<file path="config.mk">
export PLATFORM = ihp-sg13g2
export DESIGN_NAME = serial_tx_buffer
export DESIGN_NICKNAME = d
export VERILOG_FILES = /design/src/rtl/serial_tx_buffer.sv
export SDC_FILE = /design/constraint.sdc
export NUM_CORES = 1
export LEC_CHECK = 0
export BUFFER_PORTS_ARGS = -buffer_cell sg13g2_buf_2
export CORE_MARGIN = 20
export CORE_UTILIZATION = 42
export CTS_CLUSTER_DIAMETER = 30
export DETAILED_ROUTE_END_ITERATION = 8
export REMOVE_ABC_BUFFERS = 1
export SLEW_MARGIN = 20
export SYNTH_ARGS = -nofsm -noshare
export SYNTH_HDL_FRONTEND = slang
export SYNTH_SLANG_ARGS = --single-unit
</file>
<file path="constraint.sdc">
create_clock -name clk -period 2.9 [get_ports clk]
set_clock_uncertainty 0.05 [all_clocks]
set_input_delay 0.435 -clock clk [delete_from_list [all_inputs] [get_ports clk]]
set_output_delay 0.435 -clock clk [all_outputs]
set_load 0.05 [all_outputs]
</file>
<file path="src/rtl/serial_tx_buffer.sv">
// Bus-attached serial transmitter: bytes written to DATA are queued in a FIFO and sent as 8N1 on tx.
// Optional sticky overflow flag in STATUS bit3 is built when SERIAL_TX_OVERFLOW_FLAG_EN is defined.
module serial_tx_buffer #(
    parameter int BASE         = 32,
    parameter int DEPTH_LOG2   = 4,
    parameter int CLKS_PER_BIT = 16
) (
    input  logic        clk,
    input  logic        reset,
    input  logic        enable,
    input  logic        rw,
    input  logic [31:0] addr,
    input  logic [31:0] d_in,
    output logic [31:0] d_out,
    output logic        tx,
    output logic        busy
);

    localparam int DEPTH   = 1 << DEPTH_LOG2;
    localparam int CNT_W   = DEPTH_LOG2 + 1;
    localparam int BAUD_W  = $clog2(CLKS_PER_BIT);
    localparam logic [31:0]       DATA_ADDR   = 32'(BASE);
    localparam logic [31:0]       STATUS_ADDR = 32'(BASE + 1);
    localparam logic [BAUD_W-1:0] BAUD_LAST   = BAUD_W'(CLKS_PER_BIT - 1);
    localparam logic [CNT_W-1:0]  FULL_COUNT  = CNT_W'(DEPTH);

    typedef enum logic [1:0] {IDLE, START, DATA, STOP} state_t;

    logic [7:0]            mem [DEPTH];
    logic [DEPTH_LOG2-1:0] wr_ptr;
    logic [DEPTH_LOG2-1:0] rd_ptr;
    logic [CNT_W-1:0]      count;

    state_t                state;
    state_t                state_next;
    logic [BAUD_W-1:0]     baud_cnt;
    logic [BAUD_W-1:0]     baud_next;
    logic [2:0]            bit_idx;
    logic [2:0]            bit_next;
    logic [7:0]            shift;
    logic [7:0]            shift_next;
    logic                  tx_next;

    logic                  full;
    logic                  empty;
    logic                  data_wr;
    logic                  rd_sel;
    logic                  push;
    logic                  pop;
    logic                  bit_end;
    logic                  overflow;
    logic [31:0]           status_word;
    logic                  unused_d_in;

    assign data_wr     = enable && rw && (addr == DATA_ADDR);
    assign rd_sel      = enable && !rw && ((addr == DATA_ADDR) || (addr == STATUS_ADDR));
    assign full        = (count == FULL_COUNT);
    assign empty       = (count == '0);
    assign push        = data_wr && !full;
    assign bit_end     = (baud_cnt == BAUD_LAST);
    assign unused_d_in = ^d_in[31:8];

`ifdef SERIAL_TX_OVERFLOW_FLAG_EN
    logic status_wr;
    logic overflow_q;

    assign status_wr = enable && rw && (addr == STATUS_ADDR);
    assign overflow  = overflow_q;

    // Setting wins over clearing so an overflow in the clearing cycle is not lost.
    always_ff @(posedge clk) begin
        if (reset) begin
            overflow_q <= 1'b0;
        end else if (data_wr && full) begin
            overflow_q <= 1'b1;
        end else if (status_wr) begin
            overflow_q <= 1'b0;
        end
    end
`else
    assign overflow = 1'b0;
`endif

    always_comb begin
        status_word                  = '0;
        status_word[0]               = empty;
        status_word[1]               = full;
        status_word[2]               = (state != IDLE);
        status_word[3]               = overflow;
        status_word[8+DEPTH_LOG2:8]  = count;
    end

    always_ff @(posedge clk) begin
        if (push) begin
            mem[wr_ptr] <= d_in[7:0];
        end
    end

    always_ff @(posedge clk) begin
        if (reset) begin
            wr_ptr <= '0;
            rd_ptr <= '0;
            count  <= '0;
        end else begin
            if (push) begin
                wr_ptr <= wr_ptr + 1'b1;
            end
            if (pop) begin
                rd_ptr <= rd_ptr + 1'b1;
            end
            case ({push, pop})
                2'b10:   count <= count + 1'b1;
                2'b01:   count <= count - 1'b1;
                default: count <= count;
            endcase
        end
    end

    // tx is registered from the current state, so the line lags the FSM by one clock.
    always_ff @(posedge clk) begin
        if (reset) begin
            state    <= IDLE;
            baud_cnt <= '0;
            bit_idx  <= '0;
            shift    <= '0;
            tx       <= 1'b1;
            busy     <= 1'b0;
        end else begin
            state    <= state_next;
            baud_cnt <= baud_next;
            bit_idx  <= bit_next;
            shift    <= shift_next;
            tx       <= tx_next;
            busy     <= !empty || (state != IDLE);
        end
    end

    always_comb begin
        state_next = state;
        baud_next  = baud_cnt;
        bit_next   = bit_idx;
        shift_next = shift;
        tx_next    = 1'b1;
        pop        = 1'b0;
        case (state)
            IDLE: begin
                baud_next = '0;
                if (!empty) begin
                    pop        = 1'b1;
                    shift_next = mem[rd_ptr];
                    state_next = START;
                end
            end
            START: begin
                tx_next = 1'b0;
                if (bit_end) begin
                    baud_next  = '0;
                    bit_next   = '0;
                    state_next = DATA;
                end else begin
                    baud_next = baud_cnt + 1'b1;
                end
            end
            DATA: begin
                tx_next = shift[0];
                if (bit_end) begin
                    baud_next  = '0;
                    shift_next = shift >> 1;
                    if (bit_idx == 3'd7) begin
                        state_next = STOP;
                    end else begin
                        bit_next = bit_idx + 1'b1;
                    end
                end else begin
                    baud_next = baud_cnt + 1'b1;
                end
            end
            STOP: begin
                if (bit_end) begin
                    baud_next  = '0;
                    state_next = IDLE;
                end else begin
                    baud_next = baud_cnt + 1'b1;
                end
            end
            default: begin
                state_next = IDLE;
            end
        endcase
    end

    always_ff @(posedge clk) begin
        if (reset) begin
            d_out <= '0;
        end else if (rd_sel && (addr == STATUS_ADDR)) begin
            d_out <= status_word;
        end else begin
            d_out <= '0;
        end
    end

endmodule

</file>
==> results.toml <==
[status]
status = "finished with violations"
violations = "fanout limit"

[power]
swShare_pct = 17.9
p_leak_nw = 1170
switchingPower_w = 0.00116
ir_worst_vdd_uv = 3830
p_int_w = 0.00536
finalPower_w = 0.00652
combPwrFrac_pct = 10.3
p_seq_share_pct = 52.8
p_per_area_nw_per_um2 = 364
p_clk_share_pct = 36.8

[timing]
finalHoldViolCount = 0
fanout_violations = 1
worst_pin_slew_ps = 463
setup_viol = 0
slew_headroom_pct = 81.6
max_freq_mhz = 548
slew_violations = 0
fin_tns_setup_ps = 0
rsz0062_at_grt = "no"
fin_crit_ps = 1820
finalCritPeriodShare_pct = 62.9

[layout]
fill_cells = 1872
drive_gt1_share_pct = 13.6
fin_area_um2 = 17900
seqCellArea_um2 = 8430
num_antenna_cells = 0
area_growth_pct = 20.1
utilization_pct = 51.3
mostFrequentLayoutCells = "172 x dfrbpq_1, 172 x tiehi, 130 x mux2_1"
multi_input_area_um2 = 5640
nNetsFinal = 936

[routing]
route.metal3.wl_mm = 10.8
routed_wl_mm = 24.5
drtPass1Iterations = 4
drt_iter0_markers = 146
ant_nets = 0
metal2_length_mm = 13.3
route.metal4.wl_um = 349
drc_errors = 0
num_vias = 4929
wire_per_inst_um = 27.9
via_per_inst = 5.61

[synth]
ys_warn_count = 1
syn_inst = 612
ys_ff_latch = 172
ys_seq_area_share_pct = 56.6
ys.flop_type = "dfrbpq_1"
synth_cell_types = 37
avgSynthCellArea_um2 = 24.3
syn-cell-area_um2 = 14900

[worst_setup_path]
cp_data_required_time_ps = 3100
reg2reg_depth = 6
cp-start-kind = "input port"
rrSetupSlack_ps = 1130
endpoint_kind = "flip-flop"
crit_type = "in2reg"
r2r_start = "count[1]$_SDFFE_PP0P_"
arrival_ps = 2020
r2r_end = "mem[12][1]$_DFFE_PP_"
path_max_fanout = 8

[placed_design]
dpl_cell_area_um2 = 16300
place_congestion = 0.466
portBuffers = 53
dp_hpwl_mm = 18.6

[cts]
clk_latency_ps = 370
holdBufCountCts = 0
postCtsSetupBuffers = 0
htreeDepth = 5
clkTransAtPathRegs_ps = 20
tritoncts = "done"
clockRootBuffer = "buf_8"
numCtsBuffers = 49
cts_buffer_depth = 3
cts_sinks = 172
cts_resized = 0

[floorplanning]
die-width_um = 228
die_h_um = 228
core-area_um2 = 34900
die_area_um2 = 52100
io_pins = 102
start_util_pct = 42.8
rows = 49
n_tap_cell = 0

[grt]
grt_pass1_vias = 5402
overflow = 0
grt_max_degree = 17
use_metal3_pct = 10.5
metal4_usage_pct = 0
grt_usage_pct = 6.49
grt_use_metal2_pct = 16.1
antenna_found_initial = 0
grt_pass1_wl_mm = 38.3
grt-busiest-layer = "Metal2"

[worst_hold_path]
holdPathEnd = "busy$_SDFF_PP0_"
worstHoldStart = "reset"
hold_path_depth = 2
hold_class = "in2reg"

[job]
max-cap-violations = 0
[cell type report]
| cell class | count | share of cell area [%] |
|---|---|---|
| repair buffers | 93 | 4.31 |
| tie cells | 196 | 7.95 |
| clock buffers | 49 | 8.41 |
| clock inverters | 12 | 0.365 |
| flip-flops and latches | 172 | 47.1 |
| inverters | 12 | 0.365 |
| multi-input cells | 344 | 31.5 |
[critical path, cell delays in order]
cell and delay, ps:
buf_2 60, nor4_2 130, nand4_1 260, nor4_2 310, and3_2 220, nand2_1 380
mux2_1 230
[registers in the layout, indices dropped and copies added, names as in the netlist, named ones only]
name and flops:
mem 128, d_out 8, shift 8, count 5, baud_cnt 4, rd_ptr 4, wr_ptr 4, bit_idx 3
state 2, busy 1, tx 1
[metal layers]
layer / vias to the layer above / part of all wire, %
Metal1: 2659 / -
Metal2: 2221 / 54
Metal3: 49 / 44
Metal4: 0 / 1.4
Metal5: - / 0
[stage by stage]
stage               setup slack, ps  hold WS (ps)  cells
floorplan                       899           225    724
global placement                727           243    817
detailed placement              685           253    817
CTS                            1080           193    878
global route                    970           192    878
finish                         1080           215    878
[cells by family (layout without fill, tap and decap cells)]
kind of cell              after synthesis  count (layout)  synth area share [%]
AOI/OAI and AO/OA                      35              35                  2.56
other                                   2             196                0.0974
and+or+nand+nor                       125             125                  8.00
muxes                                 169             169                  25.8
DFF                                   172             172                  56.6
xor gates and xnor gates               15              15                  1.46
buffers and inverters                  94             166                  5.53
[worst max-delay path by stage]
stage / from / to / slack, ps / depth (start not counted)
6_report: addr[30] / mem[12][1]$_DFFE_PP_ / 1080 / 7
5_1_grt: addr[8] / mem[15][4]$_DFFE_PP_ / 970 / 7
4_1_cts: addr[30] / mem[15][6]$_DFFE_PP_ / 1080 / 7
3_5_place_dp: addr[30] / mem[15][5]$_DFFE_PP_ / 690 / 7
3_3_place_gp: addr[14] / mem[12][3]$_DFFE_PP_ / 730 / 7
2_1_floorplan: addr[14] / mem[15][0]$_DFFE_PP_ / 900 / 6
[Yosys cell counts, drive strengths merged, types with 8 or more instances]
cell type	count	area, µm²
dfrbpq	172	8430
mux2	130	2360
buf	82	758
mux4	39	1490
nand2	31	236
nor2	29	218
a21oi	13	123
nor2b	13	122
inv	12	65.3
and2	11	102
nor4	10	196
xor2	9	131
a221oi	8	116
nor3	8	72.6
o21ai	8	72.6
[power groups by stage]
stage | clock (W) | combinational (W) | sequential [W]
floorplan | 0 | 0.000478 | 0.00351
global placement | 0 | 0.000658 | 0.00347
detailed placement | 0 | 0.000668 | 0.00348
CTS | 0.00243 | 0.000671 | 0.00345
global route | 0.00254 | 0.000740 | 0.00346
finish | 0.00240 | 0.000673 | 0.00345
Note: power is estimated with default switching activity, not from simulation.
